## src/rtl/ard_link.sv

```systemverilog
// Serial bridge between the CPU byte bus and the Arduino link: captures byte pairs,
// shifts them out MSB-first on a divided clock, and buffers received words as two bytes.
module ard_link #(
   parameter int unsigned CLK_DIV = 4,
   parameter int unsigned WORD_W  = 16
) (
   input  logic       clk,
   input  logic       rst_n,
   input  logic [7:0] bus_data,
   input  logic       bus_valid,
   input  logic       rx_pop,
   output logic [7:0] rx_byte,
   output logic       ard_receive_ready,
   output logic       ard_data_ready,
   output logic       link_err,
   input  logic       ard_rdy,
   output logic       ser_sclk,
   output logic       ser_sdo,
   input  logic       ser_rclk,
   input  logic       ser_sdi
);

   localparam int unsigned DIV_W = (CLK_DIV > 1) ? $clog2(CLK_DIV) : 1;
   localparam int unsigned CNT_W = $clog2(WORD_W);

   typedef enum logic [1:0] {TX_IDLE, TX_LO, TX_SHIFT} tx_state_t;

   logic rdy_meta, rdy_sync;
   logic rclk_meta, rclk_sync, rclk_prev;
   logic sdi_meta, sdi_sync;
   logic rx_edge;

   always_ff @(posedge clk or negedge rst_n) begin
      if (!rst_n) begin
         rdy_meta  <= 1'b0;
         rdy_sync  <= 1'b0;
         rclk_meta <= 1'b0;
         rclk_sync <= 1'b0;
         rclk_prev <= 1'b0;
         sdi_meta  <= 1'b0;
         sdi_sync  <= 1'b0;
      end else begin
         rdy_meta  <= ard_rdy;
         rdy_sync  <= rdy_meta;
         rclk_meta <= ser_rclk;
         rclk_sync <= rclk_meta;
         rclk_prev <= rclk_sync;
         sdi_meta  <= ser_sdi;
         sdi_sync  <= sdi_meta;
      end
   end

   assign rx_edge = rclk_sync & ~rclk_prev;

   // ---------------- TX ----------------
   tx_state_t         tx_state, tx_state_nxt;
   logic [7:0]        hi_byte, hi_byte_nxt;
   logic [WORD_W-1:0] word, word_nxt;
   logic [CNT_W-1:0]  bitcnt, bitcnt_nxt;
   logic [DIV_W-1:0]  divcnt, divcnt_nxt;
   logic              sclk_nxt, sdo_nxt, tx_err;

   always_ff @(posedge clk or negedge rst_n) begin
      if (!rst_n) begin
         tx_state <= TX_IDLE;
         hi_byte  <= '0;
         word     <= '0;
         bitcnt   <= '0;
         divcnt   <= '0;
         ser_sclk <= 1'b0;
         ser_sdo  <= 1'b0;
      end else begin
         tx_state <= tx_state_nxt;
         hi_byte  <= hi_byte_nxt;
         word     <= word_nxt;
         bitcnt   <= bitcnt_nxt;
         divcnt   <= divcnt_nxt;
         ser_sclk <= sclk_nxt;
         ser_sdo  <= sdo_nxt;
      end
   end

   // The word is held static and bits are selected by bitcnt instead of shifted out.
   always_comb begin
      tx_state_nxt = tx_state;
      hi_byte_nxt  = hi_byte;
      word_nxt     = word;
      bitcnt_nxt   = bitcnt;
      divcnt_nxt   = divcnt;
      sclk_nxt     = ser_sclk;
      sdo_nxt      = ser_sdo;
      tx_err       = 1'b0;
      case (tx_state)
         TX_IDLE: begin
            if (bus_valid) begin
               hi_byte_nxt  = bus_data;
               tx_state_nxt = TX_LO;
            end
         end
         TX_LO: begin
            if (bus_valid) begin
               word_nxt     = {hi_byte, bus_data};
               bitcnt_nxt   = CNT_W'(WORD_W - 1);
               divcnt_nxt   = '0;
               sclk_nxt     = 1'b0;
               sdo_nxt      = hi_byte[7];
               tx_state_nxt = TX_SHIFT;
            end else begin
               tx_err       = 1'b1;
               tx_state_nxt = TX_IDLE;
            end
         end
         TX_SHIFT: begin
            tx_err = bus_valid;
            if (divcnt == DIV_W'(CLK_DIV - 1)) begin
               divcnt_nxt = '0;
               if (!ser_sclk) begin
                  sclk_nxt = 1'b1;
               end else begin
                  sclk_nxt = 1'b0;
                  if (bitcnt != '0) begin
                     bitcnt_nxt = bitcnt - 1'b1;
                     sdo_nxt    = word[bitcnt_nxt];
                  end else begin
                     sdo_nxt      = 1'b0;
                     tx_state_nxt = TX_IDLE;
                  end
               end
            end else begin
               divcnt_nxt = divcnt + 1'b1;
            end
         end
         default: tx_state_nxt = TX_IDLE;
      endcase
   end

   // ---------------- RX ----------------
   logic [WORD_W-2:0] rx_sh;
   logic [WORD_W-1:0] rx_word, rx_buf;
   logic [CNT_W-1:0]  rcnt;
   logic              rx_full, rx_ptr, rx_done, rx_free, rx_ovr;

   assign rx_word = {rx_sh, sdi_sync};
   assign rx_done = rx_edge && (rcnt == '1);
   // A second pop landing with word completion frees the buffer in the same cycle.
   assign rx_free = ~rx_full | (rx_pop & rx_ptr);
   assign rx_ovr  = rx_done & ~rx_free;

   always_ff @(posedge clk or negedge rst_n) begin
      if (!rst_n) begin
         rx_sh   <= '0;
         rcnt    <= '0;
         rx_buf  <= '0;
         rx_full <= 1'b0;
         rx_ptr  <= 1'b0;
      end else begin
         if (rx_edge) begin
            rx_sh <= rx_word[WORD_W-2:0];
            rcnt  <= rcnt + 1'b1;
         end
         if (rx_done && rx_free) begin
            rx_buf  <= rx_word;
            rx_full <= 1'b1;
            rx_ptr  <= 1'b0;
         end else if (rx_pop && rx_full) begin
            if (!rx_ptr) rx_ptr  <= 1'b1;
            else         rx_full <= 1'b0;
         end
      end
   end

   assign ard_data_ready = rx_full;
   assign rx_byte = rx_full ? (rx_ptr ? rx_buf[7:0] : rx_buf[15:8]) : '0;

   always_ff @(posedge clk or negedge rst_n) begin
      if (!rst_n) begin
         ard_receive_ready <= 1'b0;
         link_err          <= 1'b0;
      end else begin
         ard_receive_ready <= rdy_sync & (tx_state == TX_IDLE) & ~bus_valid;
         link_err          <= tx_err | rx_ovr;
      end
   end

endmodule

```

## config.mk

```make
export PLATFORM = asap7
export DESIGN_NAME = ard_link
export DESIGN_NICKNAME = d
export VERILOG_FILES = /design/src/rtl/ard_link.sv
export SDC_FILE = /design/constraint.sdc
export NUM_CORES = 1
export LEC_CHECK = 0
export BUFFER_PORTS_ARGS = -buffer_cell BUFx4_ASAP7_75t_R
export CAP_MARGIN = 20
export CORE_ASPECT_RATIO = 0.9
export CORE_MARGIN = 1.5
export CORE_UTILIZATION = 60
export CORNER = BC
export CTS_CLUSTER_SIZE = 14
export DETAILED_ROUTE_END_ITERATION = 16
export GPL_TIMING_DRIVEN = 0
export PLACE_DENSITY = 0.8
export SLEW_MARGIN = 20
export SYNTH_ARGS = -nofsm -noshare
export SYNTH_HDL_FRONTEND = slang
export SYNTH_SLANG_ARGS = --single-unit
```

## constraint.sdc

```tcl
# times in ps, capacitances in fF
create_clock -name clk -period 470 [get_ports clk]
set_input_delay 23.5 -clock clk [delete_from_list [all_inputs] [get_ports clk]]
set_output_delay 23.5 -clock clk [all_outputs]
set_load 2 [all_outputs]
```

======== Yosys cells after proc, flatten, opt, wreduce, memory -nomap -nowiden ========
Cells that the tools add are included.
W data, S select, Z words.
word-level totals
  register bits ........................... 80
  input port bits ......................... 15
cells by class
  add/sub/neg operators ................... 3
  $lt $le $gt $ge ......................... 1
  eq/ne operators ......................... 10
  multiplexer cells ....................... 34
  bitwise gates (word level) .............. 11
  reductions and logical operators ........ 16
operators by type and width
  operator               count
  $mux W4                4
  $mux W8                2
  $mux W1                14
  $mux W2                7
  $ne A2 B2 Y1 const B   6
  $pmux W4 S2            1
  $reduce_and A2 Y1      4
  $reduce_and A4 Y1      2
  $pmux W1 S2            3
  $pmux W2 S3            1
  $reduce_bool A2 Y1     3
  $and A1 B1 Y1          5
  $lt A4 B5 Y1 const B   1
  $reduce_and A5 Y1      1
  $add A4 B1 Y4 const B  1
  $bmux W1 S4            1
  $eq A2 B2 Y1 const B   2
  $eq A4 B4 Y1 const B   1
  $not A1 Y1             4
  $pmux W2 S2            1
  $reduce_bool A4 Y1     1
  $sub A4 B1 Y4 const B  1
  $logic_and A1 B1 Y1    3
  $reduce_and A3 Y1      1
  4 further kinds        5

======== Depth between registers and ports, before layout ========
Gate-level depths: netlist of the first run.
  depth in word-level cells ............... 7
  gate-level depth with buffers ........... 7
  mapped depth without buffers ............ 5

======== Least setup slack after synthesis of the first run ========
Ideal clock, no wire load.
  path kind ............................... reg2reg
  start point ............................. register bitcnt[1]
  end point ............................... register ser_sdo
  setup time .............................. 14.7 ps
  data arrival time ....................... 157.5 ps
  required time ........................... 455.3 ps
  slack ................................... 297.8 ps
  stages on the path, launching flop included .. 7
  cell sequence ........................... DFFASRHQNx1 > BUFx2 > AND3x1 > NAND2x1 > AND2x2 > AND4x1 > AO21x1
on the way
  longest elaborated chain between the ends .. 7
ends and longest elaborated chain
  what                           RTL line  text
  from (decl)                    59        logic [CNT_W-1:0] bitcnt, bitcnt_nxt;
  from (signal assigned)         76        bitcnt <= bitcnt_nxt;
  $sub A4 B1 Y4                  122       bitcnt_nxt = bitcnt - 1'b1;
  $bmux W1 S4                    123       sdo_nxt = word[bitcnt_nxt];
  $mux W1 (implied by the code)  123
  $mux W1 (*)                    121       if (bitcnt != '0) begin
  $mux W1 (*)                    117       if (!ser_sclk) begin
  $mux W1 (*)                    115       if (divcnt == DIV_W'(CLK_DIV - 1)) begin
  $pmux W1 S2 (*)                93        case (tx_state)
  to (signal assigned)           79        ser_sdo <= sdo_nxt;
  to (decl)                      18        output logic ser_sdo,
Every way passes the cells marked *; elsewhere a longest branch is shown, timed or not. The select of a mux whose other input is x is not followed.
A chain may end at the register's enable or synchronous reset.

======== Final worst setup path of the first run ========
  start point ............................. register rx_ptr
  end point ............................... output port rx_byte[4]
on the way
  longest elaborated chain between the ends .. 2
ends and longest elaborated chain
  what                    RTL line  text
  from (decl)             141       logic rx_full, rx_ptr, rx_done, rx_free, rx_ovr;
  from (signal assigned)  155       rx_ptr <= 1'b0;
  from (signal assigned)  164       rx_ptr <= 1'b0;
  from (signal assigned)  166       if (!rx_ptr) rx_ptr <= 1'b1;
  $mux W8 (2 in a row)    173       assign rx_byte = rx_full ? (rx_ptr ? rx_buf[7:0] : rx_buf[15:8]) : '0;
  to (decl)               12        output logic [7:0] rx_byte,
No other way between the ends.

==> results of run 1 <==
[registers in the layout, indices dropped and copies added, names as in the netlist, 2 cells and up]
register and count:
hi_byte 8, rcnt 4, bitcnt 4, rx_sh 15, word 15, rx_buf 16
divcnt 2, tx_state 2
[final timing paths]
path | start | endpoint
setup / recovery | rx_ptr$_DFFE_PN0P_ | rx_byte[4]
hold / removal | rst_n | hi_byte[6]$_DFFE_PN0P_
setup reg to reg | rclk_sync$_DFF_PN0_ | rx_buf[14]$_DFFE_PN0P_
hold reg to reg | rclk_meta$_DFF_PN0_ | rclk_sync$_DFF_PN0_
max in group asynchronous | rst_n | bitcnt[0]$_DFFE_PN0P_
min in group clk | bus_data[1] | hi_byte[1]$_DFFE_PN0P_
[cells in the final DEF, fill, tap and decap left out, drive strengths merged, types with 4 or more instances in the layout]
| cell type | Yosys | routed |
|---|---|---|
| AND2 | 15 | 15 |
| AND3 | 41 | 41 |
| AO21 | 30 | 30 |
| AOI21 | 36 | 36 |
| BUF | 19 | 83 |
| DFFASRHQN | 79 | 79 |
| INV | 40 | 44 |
| NAND2 | 22 | 22 |
| NOR2 | 14 | 14 |
| OA21 | 11 | 11 |
| OA211 | 12 | 12 |
| OAI21 | 4 | 4 |
| OR3 | 6 | 6 |
| TIEHI | 1 | 79 |
| XNOR2 | 4 | 4 |
[timing repair]
action                                 in CTS  in global routing
hold buffers                               19                  6
endpoints found under the hold margin      19                  6
resized for setup                           0                  0
[per-layer routing]
metal  part of all wire  vias up
M1                    -     1352
M2                 0.40     1975
M3                 0.49      186
M4                0.080       24
M5                0.027        0
M6                    0        0
M7                    0        -
[cell type report]
class	count	area [µm²]
Fill cell	446	21.0
Tap cell	64	1.87
Tie cell	79	3.46
Timing Repair Buffer	52	4.58
Sequential cell	79	29.9
Clock inverter	4	0.350
Clock buffer	12	1.04
Inverter	40	1.78
Multi-Input combinational cell	206	20.4
Buffer	19	1.85
[report_power, final]
group	switching (mW)	internal [mW]	total, mW
registers	0.0703	0.349	0.419
clock network	0.0905	0.0515	0.142
logic	0.152	0.173	0.325
[critical path, stage by stage (launching register included)]
cell	delay, ps
DFFASRHQNx1	43
BUFx3	22
BUFx2	26
NAND2x1	8
OA211x2	27
BUFx4	20
[metrics by stage]
| step | instance area [µm²] | worst slack, ps | hold WS, ps |
|---|---|---|---|
| floorplan | 57.5 | 298 | 6.60 |
| global placement | 62.1 | 291 | 29.8 |
| detailed placement | 62.1 | 290 | 29.8 |
| CTS | 64.9 | 251 | 0.801 |
| global route | 65.3 | 242 | 0.418 |
| finish | 65.3 | 251 | -2.40 |
[cell families after synthesis]
kind of cell / share of synthesized area
compound gates: 0.190
simple gates: 0.177
xor+xnor: 0.0119
other cells: 0.000809
flops: 0.554
buf+inv: 0.0672
==> results.yml, run 1 <==
grt:
  grt_busiest_layer: "M2"
  grt_max_degree: 80
  grt.total_usage: 0.0719
  gr-usage-m3: 0.135
  grt_pass1_wl_mm: 1.50
  gr-usage-m4: 0.0219
  grt_pass1_vias: 3238
  m2_usage: 0.178
  overflow: 0
clock_tree:
  cts_root_buf: "BUFx2"
  clock_sinks: 79
  cts_setup_buffers: 0
  clk_pin_slew_ps: 31
  cts_buffers: 9
  clk_latency_ps: 48
  htree_levels: 3
  clock_path_buffers: 2
  cts_tree: "built"
detailed_routing:
  viasPerCell: 6.37
  drt-initial-drc-count: 55
  ant_nets: 0
  dr_total_vias: 3537
  routedWlPerCell_um: 1.59
  drc: 0
  dr.pass1.iters: 2
  wl_m3_um: 434
  wirelength_um: 885
  routed-wl-m4_um: 71
  m2_length_um: 354
logic_synthesis:
  synth.area.top_cells: "DFFASRHQNx1 (55%), AOI21x1 (7.8%), AND3x1 (6.6%)"
  ys_top_cells_by_count: "DFFASRHQNx1 (79), AND3x1 (41), INVx1 (39), AOI21x1 (36), AO21x1 (30)"
  yosysTopAreaCell: "DFFASRHQNx1"
  ys_seq_area_frac: 0.554
  ys_seq_elements: 79
  netlist_area_um2: 54.1
  synth_warnings: 1
  synth_cell_types: 28
  yosysMostFrequentCell: "DFFASRHQNx1"
  synth_top_area_share: 0.554
  synth_cells: 345
  syn_area_per_cell_um2: 0.157
  ys_async_sr_fraction: 1.00
  ys.flop_type: "DFFASRHQNx1"
critical_path:
  worstPathMaxFanout: 10
  crit_path_end_kind: "output pin"
  criticalPathCategory: "flop to output pin"
  r2r_cells: 6
  worstPathRequired_ps: 447
  cp-start-kind: "flop"
  cp.arrival_ps: 196
  r2r_slack_ps: 282
sta:
  max_freq_mhz: 4570
  min_period_ps: 219
  hold_viol: 2
  slew_headroom: 0.438
  slew_viol_final: 0
  worstMarginPinSlew_ps: 180
  min_period_over_period: 0.466
  hold_slack_ps: -2.40
  setup_viol: 0
  fin_worst_skew_ps: 5.05
  rsz0062_at_grt: "no"
  fin_setup_tns_ps: 0
floorplan:
  fp.dieW_um: 13.0
  die_area_um2: 156
  die_height_um: 12.0
  rows: 32
  initial_core_util: 0.626
  coreArea_um2: 86.3
  pin_count: 28
layout:
  nNetsFinal: 501
  n_antenna_cell: 0
  stdcell_count: 555
  syn2layout_area_growth_pct: 20.8
  final_util: 0.757
  drive_above_1_share: 0.275
flow_run:
  maxCapViolCount: 0
worst_hold_path:
  hp-class: "input port to async pin"
power_and_ir_drop:
  p_total_mw: 0.886
  powerDensity_mw_per_mm2: 13600
  vdd_ir_drop_max_uv: 4280
  p_leak_nw: 33.2
run_status:
  status: "complete, but fails checks"
  violations: "hold timing"
placement:
  hpwl_um: 632
  portBuffers: 27
  dp.cells: 514
  gp_congestion: 0.532
(Power assumes the default switching activity.)
==> inputs of run 2 (changes only) <==
CORE_UTILIZATION = 54   (was 60)
PLACE_DENSITY = 0.76   (was 0.8)
clock period = 195 ps   (was 470 ps; I/O delays follow)
==> run 2 against run 1 <==
  * Via count up 0.82%
  * Sequential cell count did not move
  * Clock skew fell by 0.84 ps
  * Clock power rose to 3.2 times the previous value
  * Non-clock buffer count grew 21
  * Combinational power grew 140%
  * Critical path depth grew 3
  * Global-route usage decreased by 0.29 points
  * The flow now finishes without violations
  * Clock-buffer cell count grew 4
  * Cell count rose by 4.5%
  * Largest power group unchanged
  * Register-to-register slack worse by 270 ps
  * Routed wire length grew 1.1%
==> results.yml, run 2 (synthesis gave the netlist of run 1 again) <==
layout:
  syn2layout_area_growth_pct: 25.1
  regArea_um2: 29.9
  drive_above_1_share: 0.305
  nNetsFinal: 522
  largest_reg_flops: 16
  layout_common_cells: "DFFASRHQNx1 (79), TIEHIx1 (79), BUFx2 (64)"
  regMostFlops: "rx_buf"
  multiInputGateArea_um2: 20.4
  n_antenna_cell: 0
  n_fill_cell: 489
  largest_registers: "rx_buf x16, rx_sh x15, word x15"
detailed_routing:
  wl_m3_um: 427
  m2_length_um: 375
  routed-wl-m4_um: 77
  dr.pass1.iters: 4
  routedWlPerCell_um: 1.54
  viasPerCell: 6.15
  drt-initial-drc-count: 69
  drc: 0
  dr_total_vias: 3566
  wirelength_um: 895
  ant_nets: 0
placement:
  gp_congestion: 0.539
  portBuffers: 27
  hpwl_um: 628
sta:
  hold_viol: 0
  slew_viol_final: 0
  rsz0062_at_grt: "no"
  fin_setup_tns_ps: 0
  max_freq_mhz: 5320
  min_period_over_period: 0.965
  hold_slack_ps: 6.30
  slew_headroom: 0.550
  fin_worst_skew_ps: 4.21
  worstMarginPinSlew_ps: 144
  setup_viol: 0
  min_period_ps: 188
clock_tree:
  cts_resized: 0
  clock_path_buffers: 2
  clk_pin_slew_ps: 27
  cts_buffers: 9
  clock_sinks: 79
  cts_tree: "built"
  htree_levels: 3
  cts_root_buf: "BUFx2"
  clk_latency_ps: 48
critical_path:
  criticalPathCategory: "flop to flop"
  worstPathRequired_ps: 240
  cp.buffers_inverters: 4
  crit_path_max_incr_delay_ps: 49
  cpMaxStageDelayCell: "DFFASRHQNx1"
  critPathTopFamily: "buffers and inverters"
  r2r_cells: 8
  r2r-start: "rclk_sync$_DFF_PN0_"
  crit_path_end_kind: "flop"
  rr_endpoint: "rx_ptr$_DFFE_PN0P_"
  cp.arrival_ps: 233
  crit_chain: "INVx3 -> AND2x4 -> AND4x2 -> BUFx6f -> BUFx12f -> OAI21x1 -> AO21x1 -> BUFx2"
  worstPathMaxFanout: 10
  cp-start-kind: "flop"
  path_depth: 8
  r2r_slack_ps: 7
floorplan:
  rows: 34
  pin_count: 28
  fp.dieW_um: 13.5
  coreArea_um2: 96.7
  die_area_um2: 169
  die_height_um: 12.5
  initial_core_util: 0.559
power_and_ir_drop:
  p_leak_nw: 34.8
  vdd_ir_drop_max_uv: 14600
  powerDensity_mw_per_mm2: 33400
grt:
  grt_pass1_vias: 3268
  grt_pass1_wl_mm: 1.51
  grt_max_degree: 62
  overflow: 0
  grt.total_usage: 0.0689
run_status:
  status: "finished, final reports clean"
worst_hold_path:
  hp-class: "input port to async pin"
flow_run:
  maxCapViolCount: 0
## run 2: cell types whose count changed in the layout (fill, tap and decap cells not counted)
cell and change:
BUFx8 +4, INVx5 -2, INVx3 -2, BUFx2 +17, BUFx3 +2, BUFx12 +2
## run 2: how the worst max path moves through the flow
stage	end	start	slack, ps
3_5_place_dp	rx_buf[14]$_DFFE_PN0P_	rclk_sync$_DFF_PN0_	14
3_3_place_gp	ser_sdo$_DFFE_PN0P_	bitcnt[1]$_DFFE_PN0P_	15
2_1_floorplan	ser_sdo$_DFFE_PN0P_	bitcnt[1]$_DFFE_PN0P_	23
5_1_grt	rx_byte[3]	ard_data_ready$_DFFE_PN0P_	0.6
6_report	rx_ptr$_DFFE_PN0P_	rclk_sync$_DFF_PN0_	7
4_1_cts	rx_buf[14]$_DFFE_PN0P_	rx_ptr$_DFFE_PN0P_	5
## run 2: worst min-delay path, delay by kind of cell
kind	cells	cell delay, ps
buffers and inverters	4	67
## run 2: layout make-up
| cell class | count | area share |
|---|---|---|
| inverter | 40 | 0.0263 |
| timing repair buffer | 75 | 0.0931 |
| tap | 68 | 0.0293 |
| tie | 79 | 0.0511 |
| multi-input combinational | 206 | 0.302 |
| buffer | 17 | 0.0250 |
| sequential | 79 | 0.443 |
| clock buffer | 16 | 0.0304 |
## run 2: routing by layer
metal / vias to the layer above / track usage / part of all wire
M1: 1394 / - / -
M2: 1990 / 0.167 / 0.42
M6: 0 / 0 / 0
M5: 0 / 0.0151 / 0.015
M3: 164 / 0.129 / 0.48
M7: - / 0 / 0
M4: 18 / 0.0284 / 0.086
## run 2: repair_timing
action                                  4_1_cts  5_1_grt
setup buffers                                 0        3
endpoints found under the setup margin        8       10
endpoints found under the hold margin       101       20
pin swaps                                     0        0
hold buffers                                 36        9
## run 2: metrics by stage
stage | cell area (µm²) | util | setup WS (ps) | instances | power (mW)
after global placement | 62.2 | 0.644 | 15.3 | 518 | 1.78
after detailed placement | 62.2 | 0.644 | 14.3 | 518 | 1.80
final | 67.7 | 0.700 | 6.85 | 580 | 2.26
after floorplan | 57.5 | - | 22.8 | 423 | 1.66
after global routing | 67.7 | 0.700 | 0.603 | 580 | 2.33
after CTS | 66.8 | 0.691 | 4.87 | 569 | 2.26
## run 2: where the power goes
group	total [mW]	switching [mW]	internal, mW
clock	0.458	0.201	0.257
sequential	1.01	0.169	0.840
combinational	0.789	0.364	0.425
